Note: the PDK is modified. The flow below ran on IHP SG13G2 with a modified .lib file, in which the cells' delays, pin capacitances and power were randomly rescaled. The results are therefore not those of the original IHP SG13G2. The other PDK files (.lef, .gds, wire RC) are unchanged.

==> src/rtl/mips_instr_encoder.sv <==
// Packs instruction requests into 32-bit MIPS words and streams them into the
// instruction-memory load port; the li pseudo-op expands into lui+ori.
module mips_instr_encoder #(
    parameter int unsigned ADDR_W    = 10,
    parameter logic [31:0] BASE_ADDR = 32'h0000_3000
) (
    input  logic              clk,
    input  logic              reset,
    input  logic              restart,
    input  logic              in_valid,
    output logic              in_ready,
    input  logic [3:0]        in_kind,
    input  logic [4:0]        in_rs,
    input  logic [4:0]        in_rt,
    input  logic [4:0]        in_rd,
    input  logic [31:0]       in_imm,
    output logic              im_we,
    output logic [31:0]       im_addr,
    output logic [31:0]       im_wdata,
    output logic [ADDR_W:0]   count,
    output logic              full,
    output logic              err
);

    localparam logic [0:0] ST_IDLE  = 1'b0;
    localparam logic [0:0] ST_EMIT2 = 1'b1;

    localparam logic [3:0] K_ADDU = 4'd0;
    localparam logic [3:0] K_SUBU = 4'd1;
    localparam logic [3:0] K_OR   = 4'd2;
    localparam logic [3:0] K_ORI  = 4'd3;
    localparam logic [3:0] K_LUI  = 4'd4;
    localparam logic [3:0] K_LW   = 4'd5;
    localparam logic [3:0] K_SW   = 4'd6;
    localparam logic [3:0] K_SB   = 4'd7;
    localparam logic [3:0] K_BEQ  = 4'd8;
    localparam logic [3:0] K_J    = 4'd9;
    localparam logic [3:0] K_JAL  = 4'd10;
    localparam logic [3:0] K_JR   = 4'd11;
    localparam logic [3:0] K_NOP  = 4'd12;
    localparam logic [3:0] K_LI   = 4'd13;

    localparam logic [5:0] OP_ORI = 6'h0D;
    localparam logic [5:0] OP_LUI = 6'h0F;

    localparam logic [ADDR_W:0] DEPTH = {1'b1, {ADDR_W{1'b0}}};
    localparam logic [ADDR_W:0] ONE   = {{ADDR_W{1'b0}}, 1'b1};
    localparam logic [ADDR_W:0] LAST  = DEPTH - ONE;

    logic [0:0]      state_q, state_d;
    logic            im_we_q, im_we_d;
    logic [31:0]     im_addr_q, im_addr_d;
    logic [31:0]     im_wdata_q, im_wdata_d;
    logic [ADDR_W:0] count_q, count_d;
    logic            full_q, full_d;
    logic            err_q, err_d;
    logic [4:0]      li_rt_q, li_rt_d;
    logic [15:0]     li_lo_q, li_lo_d;

    logic            accept;
    logic            legal;
    logic [31:0]     word;
    logic [31:0]     wr_addr;
    logic [ADDR_W:0] count_inc;

    function automatic logic [31:0] r_type(input logic [4:0] rs, input logic [4:0] rt,
                                           input logic [4:0] rd, input logic [5:0] funct);
        return {6'h00, rs, rt, rd, 5'h00, funct};
    endfunction

    function automatic logic [31:0] i_type(input logic [5:0] op, input logic [4:0] rs,
                                           input logic [4:0] rt, input logic [15:0] imm16);
        return {op, rs, rt, imm16};
    endfunction

    always_comb begin
        legal = 1'b1;
        word  = 32'h0;
        case (in_kind)
            K_ADDU:  word = r_type(in_rs, in_rt, in_rd, 6'h21);
            K_SUBU:  word = r_type(in_rs, in_rt, in_rd, 6'h23);
            K_OR:    word = r_type(in_rs, in_rt, in_rd, 6'h25);
            K_ORI:   word = i_type(OP_ORI, in_rs, in_rt, in_imm[15:0]);
            K_LUI:   word = i_type(OP_LUI, 5'h00, in_rt, in_imm[15:0]);
            K_LW:    word = i_type(6'h23, in_rs, in_rt, in_imm[15:0]);
            K_SW:    word = i_type(6'h2B, in_rs, in_rt, in_imm[15:0]);
            K_SB:    word = i_type(6'h28, in_rs, in_rt, in_imm[15:0]);
            K_BEQ:   word = i_type(6'h04, in_rs, in_rt, in_imm[15:0]);
            K_J:     word = {6'h02, in_imm[27:2]};
            K_JAL:   word = {6'h03, in_imm[27:2]};
            K_JR:    word = {6'h00, in_rs, 15'h0000, 6'h08};
            K_NOP:   word = 32'h0;
            // First half of li; the ori half is produced from li_*_q in EMIT2.
            K_LI:    word = i_type(OP_LUI, 5'h00, in_rt, in_imm[31:16]);
            default: legal = 1'b0;
        endcase
    end

    assign in_ready  = (state_q == ST_IDLE) & ~full_q & ~restart;
    assign accept    = in_valid & in_ready;
    assign wr_addr   = BASE_ADDR + 32'({count_q, 2'b00});
    assign count_inc = count_q + ONE;

    always_comb begin
        state_d    = state_q;
        im_we_d    = 1'b0;
        im_addr_d  = im_addr_q;
        im_wdata_d = im_wdata_q;
        count_d    = count_q;
        full_d     = full_q;
        err_d      = 1'b0;
        li_rt_d    = li_rt_q;
        li_lo_d    = li_lo_q;

        if (restart) begin
            state_d   = ST_IDLE;
            im_addr_d = BASE_ADDR;
            count_d   = '0;
            full_d    = 1'b0;
        end else if (state_q == ST_EMIT2) begin
            state_d    = ST_IDLE;
            im_we_d    = 1'b1;
            im_addr_d  = wr_addr;
            im_wdata_d = i_type(OP_ORI, li_rt_q, li_rt_q, li_lo_q);
            count_d    = count_inc;
            full_d     = (count_inc == DEPTH);
        end else if (accept) begin
            // li is atomic: with only one slot left neither half is written.
            if (!legal || (in_kind == K_LI && count_q == LAST)) begin
                err_d = 1'b1;
            end else begin
                im_we_d    = 1'b1;
                im_addr_d  = wr_addr;
                im_wdata_d = word;
                count_d    = count_inc;
                full_d     = (count_inc == DEPTH);
                if (in_kind == K_LI) begin
                    state_d = ST_EMIT2;
                    li_rt_d = in_rt;
                    li_lo_d = in_imm[15:0];
                end
            end
        end
    end

    always_ff @(posedge clk or posedge reset) begin
        if (reset) begin
            state_q    <= ST_IDLE;
            im_we_q    <= 1'b0;
            im_addr_q  <= BASE_ADDR;
            im_wdata_q <= 32'h0;
            count_q    <= '0;
            full_q     <= 1'b0;
            err_q      <= 1'b0;
            li_rt_q    <= 5'h00;
            li_lo_q    <= 16'h0000;
        end else begin
            state_q    <= state_d;
            im_we_q    <= im_we_d;
            im_addr_q  <= im_addr_d;
            im_wdata_q <= im_wdata_d;
            count_q    <= count_d;
            full_q     <= full_d;
            err_q      <= err_d;
            li_rt_q    <= li_rt_d;
            li_lo_q    <= li_lo_d;
        end
    end

    assign im_we    = im_we_q;
    assign im_addr  = im_addr_q;
    assign im_wdata = im_wdata_q;
    assign count    = count_q;
    assign full     = full_q;
    assign err      = err_q;

endmodule
==> config.mk <==
export PLATFORM = ihp-sg13g2
export DESIGN_NAME = mips_instr_encoder
export DESIGN_NICKNAME = d
export VERILOG_FILES = /design/src/rtl/mips_instr_encoder.sv
export SDC_FILE = /design/constraint.sdc
export NUM_CORES = 1
export LEC_CHECK = 0
export BUFFER_PORTS_ARGS = -buffer_cell sg13g2_buf_2
export CAP_MARGIN = 25
export CORE_AREA = 17 17 165 204
export CTS_BUF_LIST = sg13g2_buf_4 sg13g2_buf_8 sg13g2_buf_16
export DETAILED_ROUTE_END_ITERATION = 10
export DIE_AREA = 0 0 182 221
export LIB_FILES = /design/modified/sg13g2_stdcell_typ_1p20V_25C.lib
export SYNTH_ARGS = -nofsm -noshare
export SYNTH_HDL_FRONTEND = slang
export SYNTH_SLANG_ARGS = --single-unit
==> constraint.sdc <==
create_clock -name clk -period 1.4 [get_ports clk]
set_clock_uncertainty 0.2 [all_clocks]
set_input_delay 0.07 -clock clk [delete_from_list [all_inputs] [get_ports clk]]
set_output_delay 0.07 -clock clk [all_outputs]
set_load 0.02 [all_outputs]
==> ihp-sg13g2_excerpts/config.mk <==
# Some lines of ihp-sg13g2/config.mk
# The design's config.mk overrides what is set with ?=.
export DONT_USE_CELLS += \
sg13g2_lgcp_1 \
sg13g2_sighold \
sg13g2_slgcp_1 \
sg13g2_dfrbp_2
export IO_PLACER_V ?= Metal2
export IO_PLACER_H ?= Metal3
export CORE_MARGIN ?= 17.5
export PLACE_DENSITY ?= 0.65
export MIN_ROUTING_LAYER    ?= Metal2
export MAX_ROUTING_LAYER    ?= Metal5
==> ihp-sg13g2_excerpts/tech.lef <==
# Some lines of ihp-sg13g2/lef/sg13g2_tech.lef
LAYER Metal2
  TYPE ROUTING ;
  DIRECTION VERTICAL ;
  PITCH 0.48 ;
  WIDTH 0.20 ;
END Metal2
LAYER Metal3
  TYPE ROUTING ;
  DIRECTION HORIZONTAL ;
  PITCH 0.42 ;
  WIDTH 0.20 ;
END Metal3
LAYER Metal4
  TYPE ROUTING ;
  DIRECTION VERTICAL ;
  PITCH 0.48 ;
  WIDTH 0.20 ;
END Metal4
LAYER Metal5
  TYPE ROUTING ;
  DIRECTION HORIZONTAL ;
  PITCH 0.42 ;
  WIDTH 0.20 ;
END Metal5
# Some lines of ihp-sg13g2/lef/sg13g2_stdcell.lef
SITE CoreSite
  CLASS CORE ;
  SIZE 0.48 BY 3.78 ;
END CoreSite
==> ihp-sg13g2_excerpts/setRC.tcl <==
# Some lines of ihp-sg13g2/setRC.tcl
# Resistance in kohm and capacitance in pF, per um of wire. Final timing uses extracted values instead.
set_layer_rc -layer Metal2 -resistance 2.53519E-03 -capacitance 1.69121E-04
set_layer_rc -layer Metal3 -resistance 1.54329E-03 -capacitance 1.82832E-04
set_layer_rc -layer Metal4 -resistance 6.31424E-04 -capacitance 1.66454E-04
set_layer_rc -layer Metal5 -resistance 6.84051E-04 -capacitance 8.57431E-05
set_wire_rc -signal -resistance 2.07259E-03 -capacitance 1.73072E-04
set_wire_rc -clock -resistance 2.48603E-03 -capacitance 1.44812E-04
==> ihp-sg13g2_excerpts/modified/cells.lib <==
/* Modified .lib (not the original IHP SG13G2 values) */
/* Excerpt of the modified library that the flow read. Cells: for some kinds of gate, the type with
   the most instances after synthesis of the first run. It also covers part of the worst setup path
   after synthesis of the first run. Delay tables are given for some arcs of that path, cut to the
   rows and columns near its slews and loads. Of an arc's conditions, only those that set its delay
   on the path are kept. The other tables are samples, cut to their first index points. Other cells,
   attributes and tables are omitted. */
/* /design/modified/sg13g2_stdcell_typ_1p20V_25C.lib (modified) */
library (sg13g2_stdcell_typ_1p20V_25C) {
  delay_model : table_lookup;
  capacitive_load_unit (1,pf);
  leakage_power_unit : "1pW";
  time_unit : "1ns";
  voltage_unit : "1V";
  nom_voltage : 1.2;
  power_lut_template (POWER_7x7ds1) {
    variable_1 : input_transition_time;
    variable_2 : total_output_net_capacitance;
  }
  lu_table_template (TIMING_DELAY_7x7ds1) {
    variable_1 : input_net_transition;
    variable_2 : total_output_net_capacitance;
  }
  power_lut_template (passive_POWER_7x1ds1) {
    variable_1 : input_transition_time;
  }
  cell (sg13g2_a21oi_1) {
    area : 9.072;
    cell_leakage_power : 88.1473;
    pin (Y) {
      direction : "output";
      function : "!((A1*A2)+B1)";
      max_capacitance : 0.3;
    }
    pin (A1) {
      direction : "input";
      capacitance : 0.00244128;
      rise_capacitance : 0.0024186;
      fall_capacitance : 0.00246396;
    }
    pin (A2) {
      direction : "input";
      capacitance : 0.00247009;
      rise_capacitance : 0.00250761;
      fall_capacitance : 0.00243256;
    }
    pin (B1) {
      direction : "input";
      capacitance : 0.00233141;
      rise_capacitance : 0.00238853;
      fall_capacitance : 0.00227431;
    }
  }
  cell (sg13g2_a21oi_2) {
    area : 14.5152;
    pin (Y) {
      direction : "output";
      function : "!((A1*A2)+B1)";
      max_capacitance : 0.6;
      timing () {
        related_pin : "A2";
        timing_sense : negative_unate;
        timing_type : combinational;
        cell_fall (TIMING_DELAY_7x7ds1) {
          index_1 ("0.0186, 0.0966, 0.174");
          index_2 ("0.001, 0.0468, 0.078");
          values ( \
            "0.0358381, 0.121374, 0.177817", \
            "0.0604564, 0.154275, 0.211166", \
            "0.0762402, 0.18267, 0.241916" \
          );
        }
      }
    }
    pin (A1) {
      direction : "input";
      capacitance : 0.00470856;
      rise_capacitance : 0.00466407;
      fall_capacitance : 0.00475305;
    }
    pin (A2) {
      direction : "input";
      capacitance : 0.00492503;
      rise_capacitance : 0.0049988;
      fall_capacitance : 0.00485125;
    }
    pin (B1) {
      direction : "input";
      capacitance : 0.00456849;
      rise_capacitance : 0.00468314;
      fall_capacitance : 0.00445383;
    }
  }
  cell (sg13g2_and2_1) {
    area : 9.072;
    cell_leakage_power : 66.0528;
    pin (X) {
      direction : "output";
      function : "(A*B)";
      max_capacitance : 0.3;
    }
    pin (A) {
      direction : "input";
      capacitance : 0.00256799;
      rise_capacitance : 0.00256981;
      fall_capacitance : 0.00256615;
    }
    pin (B) {
      direction : "input";
      capacitance : 0.00256148;
      rise_capacitance : 0.00261539;
      fall_capacitance : 0.00250757;
    }
  }
  cell (sg13g2_and4_1) {
    area : 14.5152;
    pin (X) {
      direction : "output";
      function : "(A*B*C*D)";
      max_capacitance : 0.3;
      timing () {
        related_pin : "D";
        timing_sense : positive_unate;
        timing_type : combinational;
        cell_rise (TIMING_DELAY_7x7ds1) {
          index_1 ("0.0186, 0.0966");
          index_2 ("0.001, 0.0234");
          values ( \
            "0.0879915, 0.140184", \
            "0.1056, 0.158034" \
          );
        }
      }
    }
    pin (A) {
      direction : "input";
      capacitance : 0.00239347;
      rise_capacitance : 0.00237996;
      fall_capacitance : 0.00240697;
    }
    pin (B) {
      direction : "input";
      capacitance : 0.00252075;
      rise_capacitance : 0.00255556;
      fall_capacitance : 0.00248592;
    }
    pin (C) {
      direction : "input";
      capacitance : 0.0025161;
      rise_capacitance : 0.00256032;
      fall_capacitance : 0.00247188;
    }
    pin (D) {
      direction : "input";
      capacitance : 0.00252414;
      rise_capacitance : 0.00257789;
      fall_capacitance : 0.00247038;
    }
  }
  cell (sg13g2_buf_1) {
    area : 7.2576;
    cell_leakage_power : 91.5631;
    pin (X) {
      direction : "output";
      function : "A";
      max_capacitance : 0.3;
      internal_power () {
        related_pin : "A";
        rise_power (POWER_7x7ds1) {
          index_1 ("0.0186, 0.0966");
          index_2 ("0.001, 0.0234");
          values ( \
            "0.00834305, 0.00894165", \
            "0.00794685, 0.0084375" \
          );
        }
      }
    }
    pin (A) {
      direction : "input";
      capacitance : 0.00192388;
      rise_capacitance : 0.00194882;
      fall_capacitance : 0.00189894;
    }
  }
  cell (sg13g2_buf_4) {
    area : 14.5152;
    pin (X) {
      direction : "output";
      function : "A";
      max_capacitance : 1.2;
      timing () {
        related_pin : "A";
        timing_sense : positive_unate;
        timing_type : combinational;
        cell_fall (TIMING_DELAY_7x7ds1) {
          index_1 ("0.0186, 0.0966");
          index_2 ("0.001, 0.0936, 0.156");
          values ( \
            "0.0374668, 0.0759876, 0.0972354", \
            "0.0599071, 0.099033, 0.120375" \
          );
        }
      }
    }
    pin (A) {
      direction : "input";
      capacitance : 0.00314683;
      rise_capacitance : 0.00328032;
      fall_capacitance : 0.00301334;
    }
  }
  cell (sg13g2_buf_8) {
    area : 23.5872;
    pin (X) {
      direction : "output";
      function : "A";
      max_capacitance : 2.4;
      timing () {
        related_pin : "A";
        timing_sense : positive_unate;
        timing_type : combinational;
        cell_rise (TIMING_DELAY_7x7ds1) {
          index_1 ("0.0186, 0.0966");
          index_2 ("0.001, 0.1872");
          values ( \
            "0.0335222, 0.0772266", \
            "0.0562071, 0.100617" \
          );
        }
      }
    }
    pin (A) {
      direction : "input";
      capacitance : 0.00728091;
      rise_capacitance : 0.00740252;
      fall_capacitance : 0.00715931;
    }
  }
  cell (sg13g2_dfrbpq_1) {
    area : 48.9888;
    cell_leakage_power : 336.941;
    pin (Q) {
      direction : "output";
      function : "IQ";
      max_capacitance : 0.3;
      timing () {
        related_pin : "CLK";
        timing_sense : non_unate;
        timing_type : rising_edge;
        cell_rise (TIMING_DELAY_7x7ds1) {
          index_1 ("0.0186, 0.0966");
          index_2 ("0.001, 0.0234, 0.039");
          values ( \
            "0.0828454, 0.117425, 0.140382", \
            "0.102758, 0.137642, 0.160661" \
          );
        }
      }
    }
    pin (CLK) {
      direction : "input";
      capacitance : 0.00182799;
      rise_capacitance : 0.00195977;
      fall_capacitance : 0.00167424;
      internal_power () {
        rise_power (passive_POWER_7x1ds1) {
          index_1 ("0.0186, 0.0966, 0.174");
          values ( \
            "0.0185586, 0.0179096, 0.017954" \
          );
        }
      }
    }
    pin (D) {
      direction : "input";
      capacitance : 0.000936949;
      rise_capacitance : 0.00093029;
      fall_capacitance : 0.000943615;
    }
    pin (RESET_B) {
      direction : "input";
      capacitance : 0.0033572;
      rise_capacitance : 0.00336375;
      fall_capacitance : 0.00335173;
    }
    ff (IQ,IQN) {
      clear : "RESET_B'";
      clocked_on : "CLK";
      next_state : "D";
    }
  }
  cell (sg13g2_inv_1) {
    area : 5.4432;
    cell_leakage_power : 42.2121;
    pin (Y) {
      direction : "output";
      function : "!(A)";
      max_capacitance : 0.3;
      timing () {
        related_pin : "A";
        timing_sense : negative_unate;
        timing_type : combinational;
        cell_rise (TIMING_DELAY_7x7ds1) {
          index_1 ("0.0186, 0.0966, 0.174");
          index_2 ("0.001, 0.0234, 0.039");
          values ( \
            "0.0113106, 0.0466933, 0.0704754", \
            "0.0219084, 0.0700585, 0.0947881", \
            "0.0272026, 0.0885665, 0.11618" \
          );
        }
      }
    }
    pin (A) {
      direction : "input";
      capacitance : 0.00215059;
      rise_capacitance : 0.0021894;
      fall_capacitance : 0.00211178;
    }
  }
  cell (sg13g2_mux2_1) {
    area : 18.144;
    cell_leakage_power : 206.925;
    pin (X) {
      direction : "output";
      function : "(!S*A0)+(S*A1)";
      max_capacitance : 0.3;
      timing () {
        related_pin : "S";
        timing_sense : negative_unate;
        timing_type : combinational;
        when : "(A0 * !A1)";
        cell_fall (TIMING_DELAY_7x7ds1) {
          index_1 ("0.0966, 0.174, 0.3294");
          index_2 ("0.001, 0.0234");
          values ( \
            "0.142753, 0.197538", \
            "0.160411, 0.215097", \
            "0.185739, 0.240503" \
          );
        }
      }
      internal_power () {
        related_pin : "S";
        rise_power (POWER_7x7ds1) {
          index_1 ("0.0186, 0.0966, 0.174");
          index_2 ("0.001, 0.0234");
          values ( \
            "0.00943984, 0.00983566", \
            "0.00934485, 0.0097206", \
            "0.0093124, 0.00961452" \
          );
        }
      }
    }
    pin (A0) {
      direction : "input";
      capacitance : 0.00275274;
      rise_capacitance : 0.00279478;
      fall_capacitance : 0.0027107;
    }
    pin (A1) {
      direction : "input";
      capacitance : 0.00285576;
      rise_capacitance : 0.00289763;
      fall_capacitance : 0.0028139;
    }
    pin (S) {
      direction : "input";
      capacitance : 0.00499981;
      rise_capacitance : 0.00504562;
      fall_capacitance : 0.00495399;
    }
  }
  cell (sg13g2_nand3_1) {
    area : 9.072;
    cell_leakage_power : 81.9537;
    pin (Y) {
      direction : "output";
      function : "!(A*B*C)";
      max_capacitance : 0.3;
      timing () {
        related_pin : "A";
        timing_sense : negative_unate;
        timing_type : combinational;
        cell_rise (TIMING_DELAY_7x7ds1) {
          index_1 ("0.0186, 0.0966, 0.174");
          index_2 ("0.001, 0.0234, 0.039");
          values ( \
            "0.0158835, 0.0554201, 0.0822281", \
            "0.0305624, 0.0820682, 0.109738", \
            "0.0378464, 0.103244, 0.134103" \
          );
        }
      }
    }
    pin (A) {
      direction : "input";
      capacitance : 0.0024766;
      rise_capacitance : 0.00250754;
      fall_capacitance : 0.00244567;
    }
    pin (B) {
      direction : "input";
      capacitance : 0.00258816;
      rise_capacitance : 0.00267882;
      fall_capacitance : 0.0024975;
    }
    pin (C) {
      direction : "input";
      capacitance : 0.00256209;
      rise_capacitance : 0.00266621;
      fall_capacitance : 0.00245796;
    }
  }
  cell (sg13g2_nor2_2) {
    area : 10.8864;
    pin (Y) {
      direction : "output";
      function : "!(A+B)";
      max_capacitance : 0.3;
      timing () {
        related_pin : "B";
        timing_sense : negative_unate;
        timing_type : combinational;
        cell_rise (TIMING_DELAY_7x7ds1) {
          index_1 ("0.0186, 0.0966");
          index_2 ("0.001, 0.0234, 0.039, 0.0648");
          values ( \
            "0.0304397, 0.0973309, 0.142075, 0.215366", \
            "0.0505532, 0.130577, 0.176326, 0.25013" \
          );
        }
      }
    }
    pin (A) {
      direction : "input";
      capacitance : 0.00586135;
      rise_capacitance : 0.00581518;
      fall_capacitance : 0.00590753;
    }
    pin (B) {
      direction : "input";
      capacitance : 0.00566036;
      rise_capacitance : 0.00580863;
      fall_capacitance : 0.00551209;
    }
  }
  cell (sg13g2_nor2b_1) {
    area : 9.072;
    cell_leakage_power : 63.8264;
    pin (Y) {
      direction : "output";
      function : "!(A+!B_N)";
      max_capacitance : 0.3;
    }
    pin (A) {
      direction : "input";
      capacitance : 0.00295271;
      rise_capacitance : 0.00302735;
      fall_capacitance : 0.00287808;
    }
    pin (B_N) {
      direction : "input";
      capacitance : 0.00228859;
      rise_capacitance : 0.00231909;
      fall_capacitance : 0.0022581;
    }
  }
  cell (sg13g2_o21ai_1) {
    area : 9.072;
    cell_leakage_power : 64.5864;
    pin (Y) {
      direction : "output";
      function : "!((A1+A2)*B1)";
      max_capacitance : 0.3;
      timing () {
        related_pin : "A1";
        timing_sense : negative_unate;
        timing_type : combinational;
        cell_rise (TIMING_DELAY_7x7ds1) {
          index_1 ("0.0186, 0.0966, 0.174");
          index_2 ("0.001, 0.0234");
          values ( \
            "0.0634994, 0.212446", \
            "0.0905809, 0.24323", \
            "0.10819, 0.269577" \
          );
        }
      }
    }
    pin (A1) {
      direction : "input";
      capacitance : 0.00289953;
      rise_capacitance : 0.00297919;
      fall_capacitance : 0.00281987;
    }
    pin (A2) {
      direction : "input";
      capacitance : 0.00287292;
      rise_capacitance : 0.00303368;
      fall_capacitance : 0.00271215;
    }
    pin (B1) {
      direction : "input";
      capacitance : 0.00276028;
      rise_capacitance : 0.00283767;
      fall_capacitance : 0.00268289;
    }
  }
  cell (sg13g2_or3_1) {
    area : 12.7008;
    cell_leakage_power : 121.923;
    pin (X) {
      direction : "output";
      function : "(A+B+C)";
      max_capacitance : 0.3;
      timing () {
        related_pin : "A";
        timing_sense : positive_unate;
        timing_type : combinational;
        cell_rise (TIMING_DELAY_7x7ds1) {
          index_1 ("0.0186, 0.0966, 0.174");
          index_2 ("0.001, 0.0234, 0.039");
          values ( \
            "0.035506, 0.0727084, 0.0967489", \
            "0.0579931, 0.0954124, 0.119431", \
            "0.0732814, 0.111301, 0.135299" \
          );
        }
      }
    }
    pin (A) {
      direction : "input";
      capacitance : 0.00217915;
      rise_capacitance : 0.00218804;
      fall_capacitance : 0.00217027;
    }
    pin (B) {
      direction : "input";
      capacitance : 0.00212321;
      rise_capacitance : 0.00215408;
      fall_capacitance : 0.00209234;
    }
    pin (C) {
      direction : "input";
      capacitance : 0.00201859;
      rise_capacitance : 0.00209949;
      fall_capacitance : 0.0019377;
    }
  }
  cell (sg13g2_tielo) {
    area : 7.2576;
    cell_leakage_power : 31.8164;
    pin (L_LO) {
      direction : "output";
      function : "0";
    }
  }
  cell (sg13g2_xnor2_1) {
    area : 14.5152;
    cell_leakage_power : 188.924;
    pin (Y) {
      direction : "output";
      function : "!(A^B)";
      max_capacitance : 0.3;
      timing () {
        related_pin : "A";
        timing_sense : non_unate;
        timing_type : combinational;
        cell_rise (TIMING_DELAY_7x7ds1) {
          index_1 ("0.0186, 0.0966, 0.174");
          index_2 ("0.001, 0.0234, 0.039");
          values ( \
            "0.0533082, 0.182687, 0.27082", \
            "0.080299, 0.214211, 0.302701", \
            "0.0970663, 0.24144, 0.330694" \
          );
        }
      }
    }
    pin (A) {
      direction : "input";
      capacitance : 0.00460987;
      rise_capacitance : 0.00463708;
      fall_capacitance : 0.00458265;
    }
    pin (B) {
      direction : "input";
      capacitance : 0.00417241;
      rise_capacitance : 0.00418988;
      fall_capacitance : 0.00415495;
    }
  }
}
Results with the modified .lib:
The excerpt's cells in the synthesized netlist of the first run --
Instances and area:
- dfrbpq_1 | count 79, area 3870.1 um^2
- buf_1 | count 46, area 333.8 um^2
- mux2_1 | count 32, area 580.6 um^2
- o21ai_1 | count 30, area 272.2 um^2
- a21oi_1 | count 29, area 263.1 um^2
- nand3_1 | count 29, area 263.1 um^2
- nor2b_1 | count 19, area 172.4 um^2
- inv_1 | count 12, area 65.3 um^2
- and2_1 | count 8, area 72.6 um^2
- buf_8 | count 6, area 141.5 um^2
- or3_1 | count 5, area 63.5 um^2
- a21oi_2 | count 4, area 58.1 um^2
- buf_4 | count 4, area 58.1 um^2
- nor2_2 | count 3, area 32.7 um^2
- and4_1 | count 2, area 29.0 um^2
- xnor2_1 | count 2, area 29.0 um^2
- tielo | count 1, area 7.3 um^2
- other types (17) | count 162, area 1699.5 um^2
- total | count 473, area 8011.8 um^2

Cell delays on the worst setup path before layout of the first run --
Ideal clock, no wire load.
Launch: path type register to register, clock arrival at the launching flip-flop 0.0000 ns
Arc by arc:
- dfrbpq_1 | timing arc CLK -> Q, transitions rise -> rise, input slew 0.0000 ns, load 0.0274 pF, arc delay 0.1185 ns
- buf_8 | timing arc A -> X, transitions rise -> rise, input slew 0.0632 ns, load 0.0184 pF, arc delay 0.0506 ns
- and4_1 | timing arc D -> X, transitions rise -> rise, input slew 0.0149 ns, load 0.0074 pF, arc delay 0.1021 ns
- buf_8 | timing arc A -> X, transitions rise -> rise, input slew 0.0353 ns, load 0.0177 pF, arc delay 0.0423 ns
- and4_1 | timing arc D -> X, transitions rise -> rise, input slew 0.0139 ns, load 0.0074 pF, arc delay 0.1018 ns
- buf_8 | timing arc A -> X, transitions rise -> rise, input slew 0.0353 ns, load 0.0154 pF, arc delay 0.0418 ns
- a21oi_2 | timing arc A2 -> Y, transitions rise -> fall, input slew 0.0133 ns, load 0.0030 pF, arc delay 0.0379 ns
- buf_4 | timing arc A -> X, transitions fall -> fall, input slew 0.0381 ns, load 0.0289 pF, arc delay 0.0547 ns
- nor2_2 | timing arc B -> Y, transitions fall -> rise, input slew 0.0223 ns, load 0.0353 pF, arc delay 0.1331 ns
- mux2_1 | timing arc S -> X, transitions rise -> fall, input slew 0.1588 ns, load 0.0009 pF, arc delay 0.1568 ns
At the end point: data arrival time 0.8397 ns, data required time 1.1367 ns, setup slack 0.2970 ns

Results with the modified .lib:
==> qor.csv, run 1 <==
metric,value,unit
drc,0,
metal4_wirelength,578,um
cts_buffers,17,
post-route-util,0.433,
holdWs,-0.00293,ns
wl_metal2,12400,um
yosys.cell_types.count,34,
antenna_found_initial,0,
cts_num_sinks,79,
drt-wirelength-per-cell,30.5,um
grt_usage,0.0751,
power.switching,1.14,mW
drv_slew,0,
vias,4481,
powerDensity,880,nW/um2
drtIter0Drc,205,
final_cell_count_no_fill,734,
dp_hpwl,17100,um
status,finished with violations,
layout_commonest_cell,buf_2,
endpoint_kind,register,
clkLatencyLatePin,0.15,ns
cts.clk_slew.worst_paths,0.02,ns
clock.fmax,0.739,GHz
port_buffers,113,
pwr-share-clk,0.305,
power,10.2,mW
stdcell_area,11600,um2
ys_seq_area_frac,0.483,
nets,790,
metal3WireLength,9450,um
grt_use_metal3,0.111,
hp-class,register to register,
layout-drive-gt1-share,0.207,
drv_cap,0,
ys.warnings.count,1,
rows,48,
p_seq_frac,0.567,
initial_utilization,0.300,
grt_first_pass_wirelength,33800,um
worst-slew-pin-transition,0.207,ns
worst_ep_arrival_time,1.25,ns
n_antenna_cell,0,
ios,134,
area_growth,44.7,%
ir_worst_vdd,9.49,mV
setup_violations,0,
grt-busiest-layer,Metal2,
tap_cells,0,
gp_congestion,0.561,
dr.pass1.iters,5,
rsz0062_at_grt,no,
grt_overflow_total,0,
die_width,182,um
synth_area_per_cell,16.9,um2
grt_max_degree,17,
drv_fanout,1,
r2r_cells,6,
via_per_inst,6.10,
timing.slew.headroom,0.917,
first_global_vias,4689,
internal_power,9.06,mW
dieArea,40200,um2
syn-cell-area,8010,um2
fin_crit,1.35,ns
dpl_cell_area,9040,um2
synth-seq-cells,79,
dp_cells,604,
worst_slack,0.0463,ns
use_metal2,0.201,
postRouteAntennaNets,0,
tns,0,ns
start_kind,primary input,
critPathKind,primary input to register,
cts_tree,built,
combPwrFrac,0.129,
finalCritPeriodShare,0.967,
most-common-layout-cells,"buf_2 (122), dlygate4sd3_1 (107), dfrbpq_1 (79)",
swShare,0.112,
synthCells,473,
violations,"hold timing, fanout limit",
drt_wl_total,22400,um
pre_cts_ws,0.133,ns
hold_viol,1,
cts-htree-levels,4,
coreArea,26700,um2
timing.critical_path.fanout_max,8,
die_y,221,um
required,1.29,ns
cts_buffer_depth,2,
metal4_usage,0.000451,
leakage,608,nW
clockRootBuffer,buf_8,
hold_path_depth,2,
[state kept, by name, indices dropped and copies added, names as in the netlist]
signal / cells
li_rt_q: 5
err: 1
im_wdata: 31
count: 11
state_q: 1
li_lo_q: 16
im_we: 1
im_addr: 12
full: 1
[synthesized netlist by cell type, drive strengths merged]
| library cell | count | area [um2] |
|---|---|---|
| a21o | 19 | 241 |
| a21oi | 33 | 321 |
| a221oi | 28 | 406 |
| a22oi | 16 | 174 |
| and2 | 8 | 72.6 |
| and3 | 6 | 76.2 |
| and4 | 2 | 29.0 |
| buf | 63 | 597 |
| dfrbpq | 79 | 3870 |
| inv | 13 | 72.6 |
| mux2 | 32 | 581 |
| nand2 | 29 | 214 |
| nand2b | 28 | 254 |
| nand3 | 29 | 263 |
| nand4 | 1 | 10.9 |
| nor2 | 16 | 127 |
| nor2b | 19 | 172 |
| nor3 | 7 | 78.0 |
| nor4 | 3 | 32.7 |
| o21ai | 30 | 272 |
| or2 | 2 | 18.1 |
| or3 | 5 | 63.5 |
| or4 | 1 | 14.5 |
| tielo | 1 | 7.26 |
| xnor2 | 2 | 29.0 |
| xor2 | 1 | 14.5 |
[routing by layer]
layer   up-vias  part of all wire
Metal4        0             0.026
Metal3      116              0.42
Metal2     2137              0.55
Metal5        -                 0
Metal1     2228                 -
[cell families after synthesis]
logic type / Yosys count / synth area share
XOR/XNOR: 3 / 0.00544
AND/OR/NAND/NOR: 156 / 0.178
other: 1 / 0.000906
flip-flops: 79 / 0.483
AO/OA/AOI/OAI: 126 / 0.177
multiplexers: 32 / 0.0725
buffers and inverters: 76 / 0.0836
[timing repair]
action / 4_1_cts / 5_1_grt
resized for setup: 0 / 3
hold buffers: 107 / 0
setup buffers: 0 / 5
endpoints found under the hold margin: 95 / 0
setup endpoints to repair: 0 / 11
[power groups by stage]
stage / registers, mW / clock network, mW / logic, mW
6_report: 5.78 / 3.11 / 1.31
5_1_grt: 5.80 / 3.20 / 1.39
4_1_cts: 5.78 / 3.11 / 1.30
3_5_place_dp: 5.81 / 0 / 0.799
3_3_place_gp: 5.80 / 0 / 0.789
2_1_floorplan: 5.86 / 0 / 0.416
[path summary, 6_finish.rpt]
path / from / to / slack, ns
worst max-delay path: restart / im_wdata[31]$_DFFE_PP0P_ / 0.05
worst min-delay path: full$_DFFE_PP0P_ / full$_DFFE_PP0P_ / -0.003
worst max register to register: count[0]$_DFFE_PP0P_ / err$_DFF_PP0_ / 0.11
worst min register to register: full$_DFFE_PP0P_ / full$_DFFE_PP0P_ / -0.003
max in group asynchronous: reset / im_wdata[9]$_DFFE_PP0P_ / 0.59
min in group asynchronous: reset / state_q$_DFF_PP0_ / 0.19
[layout make-up]
| type | count | area [um2] |
|---|---|---|
| Fill cell | 1638 | 15100 |
| Sequential cell | 79 | 3870 |
| Clock buffer | 17 | 749 |
| Clock inverter | 1 | 5.44 |
| Tie cell | 20 | 145 |
| Timing Repair Buffer | 287 | 3270 |
| Multi-Input combinational cell | 317 | 3470 |
| Inverter | 13 | 72.6 |
[worst max-delay path, stage by stage]
cell	delay, ns
dlygate4sd3_1	0.22
buf_2	0.07
nor3_2	0.14
nand2_1	0.09
nor4_1	0.13
dlygate4sd3_1	0.24
a21o_1	0.06
dlygate4sd3_1	0.21
Power figures use the tool's default switching activity.
==> run 2, diff against run 1 <==
--- a/config.mk
+++ b/config.mk
@@ -5,12 +5,13 @@
 export SDC_FILE = /design/constraint.sdc
 export NUM_CORES = 1
 export LEC_CHECK = 0
+export ABC_AREA = 1
 export BUFFER_PORTS_ARGS = -buffer_cell sg13g2_buf_2
 export CAP_MARGIN = 25
-export CORE_AREA = 17 17 165 204
+export CORE_AREA = 17 17 167 208
 export CTS_BUF_LIST = sg13g2_buf_4 sg13g2_buf_8 sg13g2_buf_16
 export DETAILED_ROUTE_END_ITERATION = 10
-export DIE_AREA = 0 0 182 221
+export DIE_AREA = 0 0 184 225
 export LIB_FILES = /design/modified/sg13g2_stdcell_typ_1p20V_25C.lib
 export SYNTH_ARGS = -nofsm -noshare
 export SYNTH_HDL_FRONTEND = slang
Results with the modified .lib:
==> qor.csv, run 2 <==
metric,value,unit
status,finished with violations,
violations,"hold timing, fanout limit",
cts-htree-levels,4,
setup_violations,0,
cp_top_family,buffers and inverters,
layout-drive-gt1-share,0.199,
gp_congestion,0.532,
clkLatencyLatePin,0.16,ns
most-common-layout-cells,"nand2_1 (237), dlygate4sd3_1 (139), buf_2 (123)",
path_buf_inv,6,
layout_commonest_cell,nand2_1,
grt_usage,0.0718,
dr.pass1.iters,4,
drv_cap,0,
swShare,0.115,
powerDensity,834,nW/um2
ys_seq_area_frac,0.466,
fin_crit,1.36,ns
rows,50,
power.switching,1.19,mW
internal_power,9.23,mW
synthFlopType,dfrbpq_1,
combPwrFrac,0.147,
synthCells,631,
required,1.29,ns
timing.critical_path.fanout_max,7,
timing.slew.headroom,0.950,
crit_chain,dlygate4sd3_1 > buf_2 > inv_1 > nand2_2 > o21ai_1 > nand2_2 > nand2_1 > o21ai_1 > dlygate4sd3_1 > inv_1 > o21ai_1 > nand3_1 > nand2_1 > dlygate4sd3_1,
pre_cts_ws,0.272,ns
cts_buffer_depth,2,
crit_slowest_cell,dlygate4sd3_1,
port_buffers,113,
dieArea,41400,um2
synth_simple_gate_area_frac,0.362,
critPathKind,primary input to register,
p_seq_frac,0.557,
n_antenna_cell,0,
synth_comb_area_leader,simple AND/OR/NAND/NOR gates,
die_width,184,um
start_kind,primary input,
rsz0062_at_grt,yes,
yosysTopAreaCell,dfrbpq_1,
drt-wirelength-per-cell,23.4,um
ir_worst_vdd,41.3,mV
antenna_found_initial,0,
endpoint_kind,register,
hold_viol,1,
syn-cell-area,8310,um2
synth_compound_gate_area_share,0.0570,
grt_max_degree,17,
worst-slew-pin-transition,0.125,ns
die_y,225,um
synthXorXnorAreaFrac,0,
vias,4836,
critPathMaxStageDelay,0.23,ns
synth.most_common_cell,nand2_1,
clockRootBuffer,buf_8,
via_per_inst,5.18,
grt_overflow_total,0,
cts_num_sinks,79,
yosys.cell_types.count,19,
drv_fanout,1,
tap_cells,0,
postRouteAntennaNets,0,
cts_tree,built,
hp-class,register to register,
first_global_vias,5082,
cts.clk_slew.worst_paths,0.01,ns
dp_hpwl,16400,um
leakage,645,nW
tns,0,ns
drc,0,
holdWs,-0.00285,ns
coreArea,28200,um2
fillerInstances,1736,
drt_wl_total,21800,um
ios,134,
ys.warnings.count,1,
largest_reg_flops,31,
worst_ep_arrival_time,1.25,ns
cts_buffers,17,
worst_slack,0.0442,ns
nets,989,
synth-seq-cells,79,
synth_area_per_cell,13.2,um2
area_growth,50.5,%
pwr-share-clk,0.296,
drv_slew,0,
finalCritPeriodShare,0.968,
synth.area.top_cells,"dfrbpq_1 (47%), nand2_1 (21%), nand3_1 (6.0%), o21ai_1 (5.5%), inv_1 (5.1%)",
synth.top_cell.area_share,0.466,
muxShareOfSynthArea,0,
clock.fmax,0.738,GHz
drtIter0Drc,256,
synth_common_cells,"nand2_1 (240), dfrbpq_1 (79), inv_1 (78)",
initial_utilization,0.295,
grt_first_pass_wirelength,33700,um
[run 2: metrics by stage]
stage | cells | hold slack, ns | total power, mW | area, um2 | utilization
after CTS | 928 | 0.00523 | 10.4 | 12400 | 0.440
final | 933 | -0.00285 | 10.4 | 12500 | 0.443
after global placement | 771 | -0.0594 | 6.73 | 9400 | 0.333
after detailed placement | 771 | -0.0578 | 6.74 | 9400 | 0.333
after global routing | 933 | 0.0107 | 10.7 | 12500 | 0.443
after floorplan | 650 | -0.0786 | 6.39 | 8450 | -
[run 2: cells by family (layout without fill, tap and decap cells)]
group	after synthesis	count (layout)
simple gates	367	367
buf+inv	132	415
flops	79	79
compound gates	52	52
other cells	1	20
[run 2: tightest hold or removal path, cell delays in order, from the launching register on]
cell and delay (ns):
dfrbpq_2 0.11, inv_1 0.02, nand3_1 0.02, nand2_1 0.03
[run 2: what timing repair did]
action                     in CTS  in global routing
hold buffers                  139                  0
setup endpoints to repair       0                 34
hold endpoints to repair       93                  0
setup buffers                   0                  5
gates resized for setup         0                 18
[run 2: routing by layer]
layer	part of all wire	up-vias	global-route usage	wire, um
Metal5	0	-	0	0
Metal4	0.036	0	0.00213	780
Metal3	0.42	92	0.108	9060
Metal2	0.55	2160	0.185	12000
Metal1	-	2584	-	-
[run 2: worst paths after layout]
check	from	end	slack (ns)	cells past startpoint
setup / recovery	in_kind[1]	im_wdata[21]$_DFFE_PP0P_	0.04	14
hold / removal	count[0]$_DFFE_PP0P_	count[0]$_DFFE_PP0P_	-0.003	3
setup reg to reg	count[1]$_DFFE_PP0P_	im_wdata[31]$_DFFE_PP0P_	0.09	15
hold reg to reg	count[0]$_DFFE_PP0P_	count[0]$_DFFE_PP0P_	-0.003	3
max in group asynchronous	reset	im_wdata[21]$_DFFE_PP0P_	0.57	6
min in group asynchronous	reset	count[6]$_DFFE_PP0P_	0.10	3
[run 2: final cells by class]
class | count | area, um2 | area share
Clock inverter | 1 | 5.44 | 0.000435
Timing Repair Buffer | 315 | 3780 | 0.303
Tie cell | 20 | 145 | 0.0116
Sequential cell | 79 | 3870 | 0.310
Clock buffer | 17 | 749 | 0.0599
Multi-Input combinational cell | 419 | 3490 | 0.279
Inverter | 82 | 459 | 0.0367
[run 2: power by group through the flow]
| stage | combinational [mW] | clock (mW) | sequential, mW |
|---|---|---|---|
| after floorplan | 0.490 | 0 | 5.90 |
| after global routing | 1.65 | 3.21 | 5.83 |
| after CTS | 1.52 | 3.11 | 5.80 |
| after global placement | 0.897 | 0 | 5.83 |
| after detailed placement | 0.901 | 0 | 5.84 |
| final | 1.54 | 3.08 | 5.81 |
==> run 3, diff against run 2 <==
==> constraint.sdc (replaced) <==
create_clock -name clk -period 1.4 [get_ports clk]
set_clock_uncertainty 0.2 [all_clocks]
set_input_delay 0.14 -clock clk [delete_from_list [all_inputs] [get_ports clk]]
set_output_delay 0.14 -clock clk [all_outputs]
set_load 0.02 [all_outputs]
Results with the modified .lib:
==> qor.csv, run 3 (synthesis results as in run 2) <==
metric,value,unit
n_antenna_cell,0,
violations,fanout limit,
antenna_found_initial,0,
hp-class,primary input to register,
ir_worst_vdd,19.4,mV
timing.slew.headroom,0.947,
postRouteAntennaNets,0,
drv_slew,0,
via_per_inst,5.24,
tap_cells,0,
clock.fmax,0.764,GHz
metal4_wirelength,612,um
wl_metal2,11700,um
critPathKind,primary input to register,
gp_congestion,0.531,
drt-wirelength-per-cell,23.6,um
min_from,in_rs[4],
dpl_cell_area,9390,um2
worst_ep_arrival_time,1.20,ns
first_global_vias,4975,
leakage,646,nW
rsz0062_at_grt,no,
crit_start,restart,
grt_overflow_total,0,
most-common-layout-cells,"nand2_1 (239), buf_2 (124), dlygate4sd3_1 (116)",
cts_buffer_depth,2,
die_y,225,um
drc,0,
holdWs,0.0162,ns
cts_tree,built,
tns,0,ns
drv_fanout,1,
crit_slowest_cell,dlygate4sd3_1,
setup_violations,0,
cts.clk_slew.worst_paths,0.01,ns
grt_max_degree,17,
status,finished with violations,
hold_viol,0,
clkLatencyLatePin,0.15,ns
port_buffers,113,
powerDensity,854,nW/um2
dp_hpwl,16400,um
drv_cap,0,
clockRootBuffer,buf_8,
stdcell_area,12100,um2
area_growth,45.4,%
nets,962,
drt_wl_total,21400,um
finalCritPeriodShare,0.935,
drtIter0Drc,264,
grt_usage,0.0700,
required,1.29,ns
ios,134,
layout_commonest_cell,nand2_1,
crit_chain,dlygate4sd3_1 > buf_2 > inv_1 > nand2_1 > inv_1 > nand2b_1 > inv_1 > nand2_1 > inv_1 > nand2_2 > nand2_2 > buf_4 > buf_2 > inv_4 > buf_2 > nand2_1 > nand2_1 > dlygate4sd3_1,
endpoint_kind,register,
timing.critical_path.fanout_max,8,
metal3WireLength,9080,um
post-route-util,0.429,
grt_first_pass_wirelength,32900,um
critPathMaxStageDelay,0.23,ns
top_layer,Metal4,
cts-htree-levels,4,
vias,4749,
rows,50,
dieArea,41400,um2
cts_num_sinks,79,
dr.pass1.iters,4,
initial_utilization,0.295,
cts_buffers,17,
die_width,184,um
start_kind,primary input,
layout-drive-gt1-share,0.203,
r2r_start,count[1]$_DFFE_PP0P_,
worst-slew-pin-transition,0.133,ns
coreArea,28200,um2
largest_reg_flops,31,
fin_crit,1.31,ns
## run 3: where the power goes
part           internal [mW]  switching [mW]
clock network           2.48           0.612
registers               5.72          0.0759
logic                  0.952           0.490
## run 3: area by class of cell
type                       instances  area [um2]
clock inverter                     1        5.44
tie                               20         145
inverter                          82         459
sequential                        79        3870
timing repair buffer             288        3370
fill                            1793       16100
clock buffer                      17         749
multi-input combinational        419        3490
## run 3: per-stage QoR
step | power (mW) | cells | worst slack (ns)
3_3_place_gp | 6.73 | 769 | 0.283
4_1_cts | 10.3 | 903 | 0.00999
2_1_floorplan | 6.39 | 650 | 0.456
3_5_place_dp | 6.73 | 769 | 0.220
5_1_grt | 10.6 | 906 | 0.0157
6_report | 10.3 | 906 | 0.0910
## run 3: final timing paths
check / depth (start not counted) / slack [ns] / to
worst min-delay path: 7 / 0.02 / im_wdata[25]$_DFFE_PP0P_
worst max register to register: 18 / 0.10 / im_addr[5]$_DFFE_PP0P_
worst max-delay path: 18 / 0.09 / im_addr[2]$_DFFE_PP0P_
min in group asynchronous: 4 / 0.23 / count[7]$_DFFE_PP0P_
max in group asynchronous: 6 / 0.53 / full$_DFFE_PP0P_
worst min register to register: 3 / 0.03 / count[2]$_DFFE_PP0P_
## run 3: worst max-delay path: cells and delay by family
| kind | cells | cell delay [ns] |
|---|---|---|
| buffers and inverters | 11 | 0.84 |
| AND/OR/NAND/NOR | 7 | 0.21 |
## run 3: what timing repair did
action,4_1_cts,5_1_grt
setup buffers,0,3
hold buffers,116,0
hold endpoints to repair,83,0
gates resized for setup,0,15
endpoints found under the setup margin,0,31
## run 3: per-layer routing
metal	up-vias	track usage
Metal1	2538	-
Metal2	2121	0.178
Metal3	90	0.107
Metal4	0	0.00244
Metal5	-	0
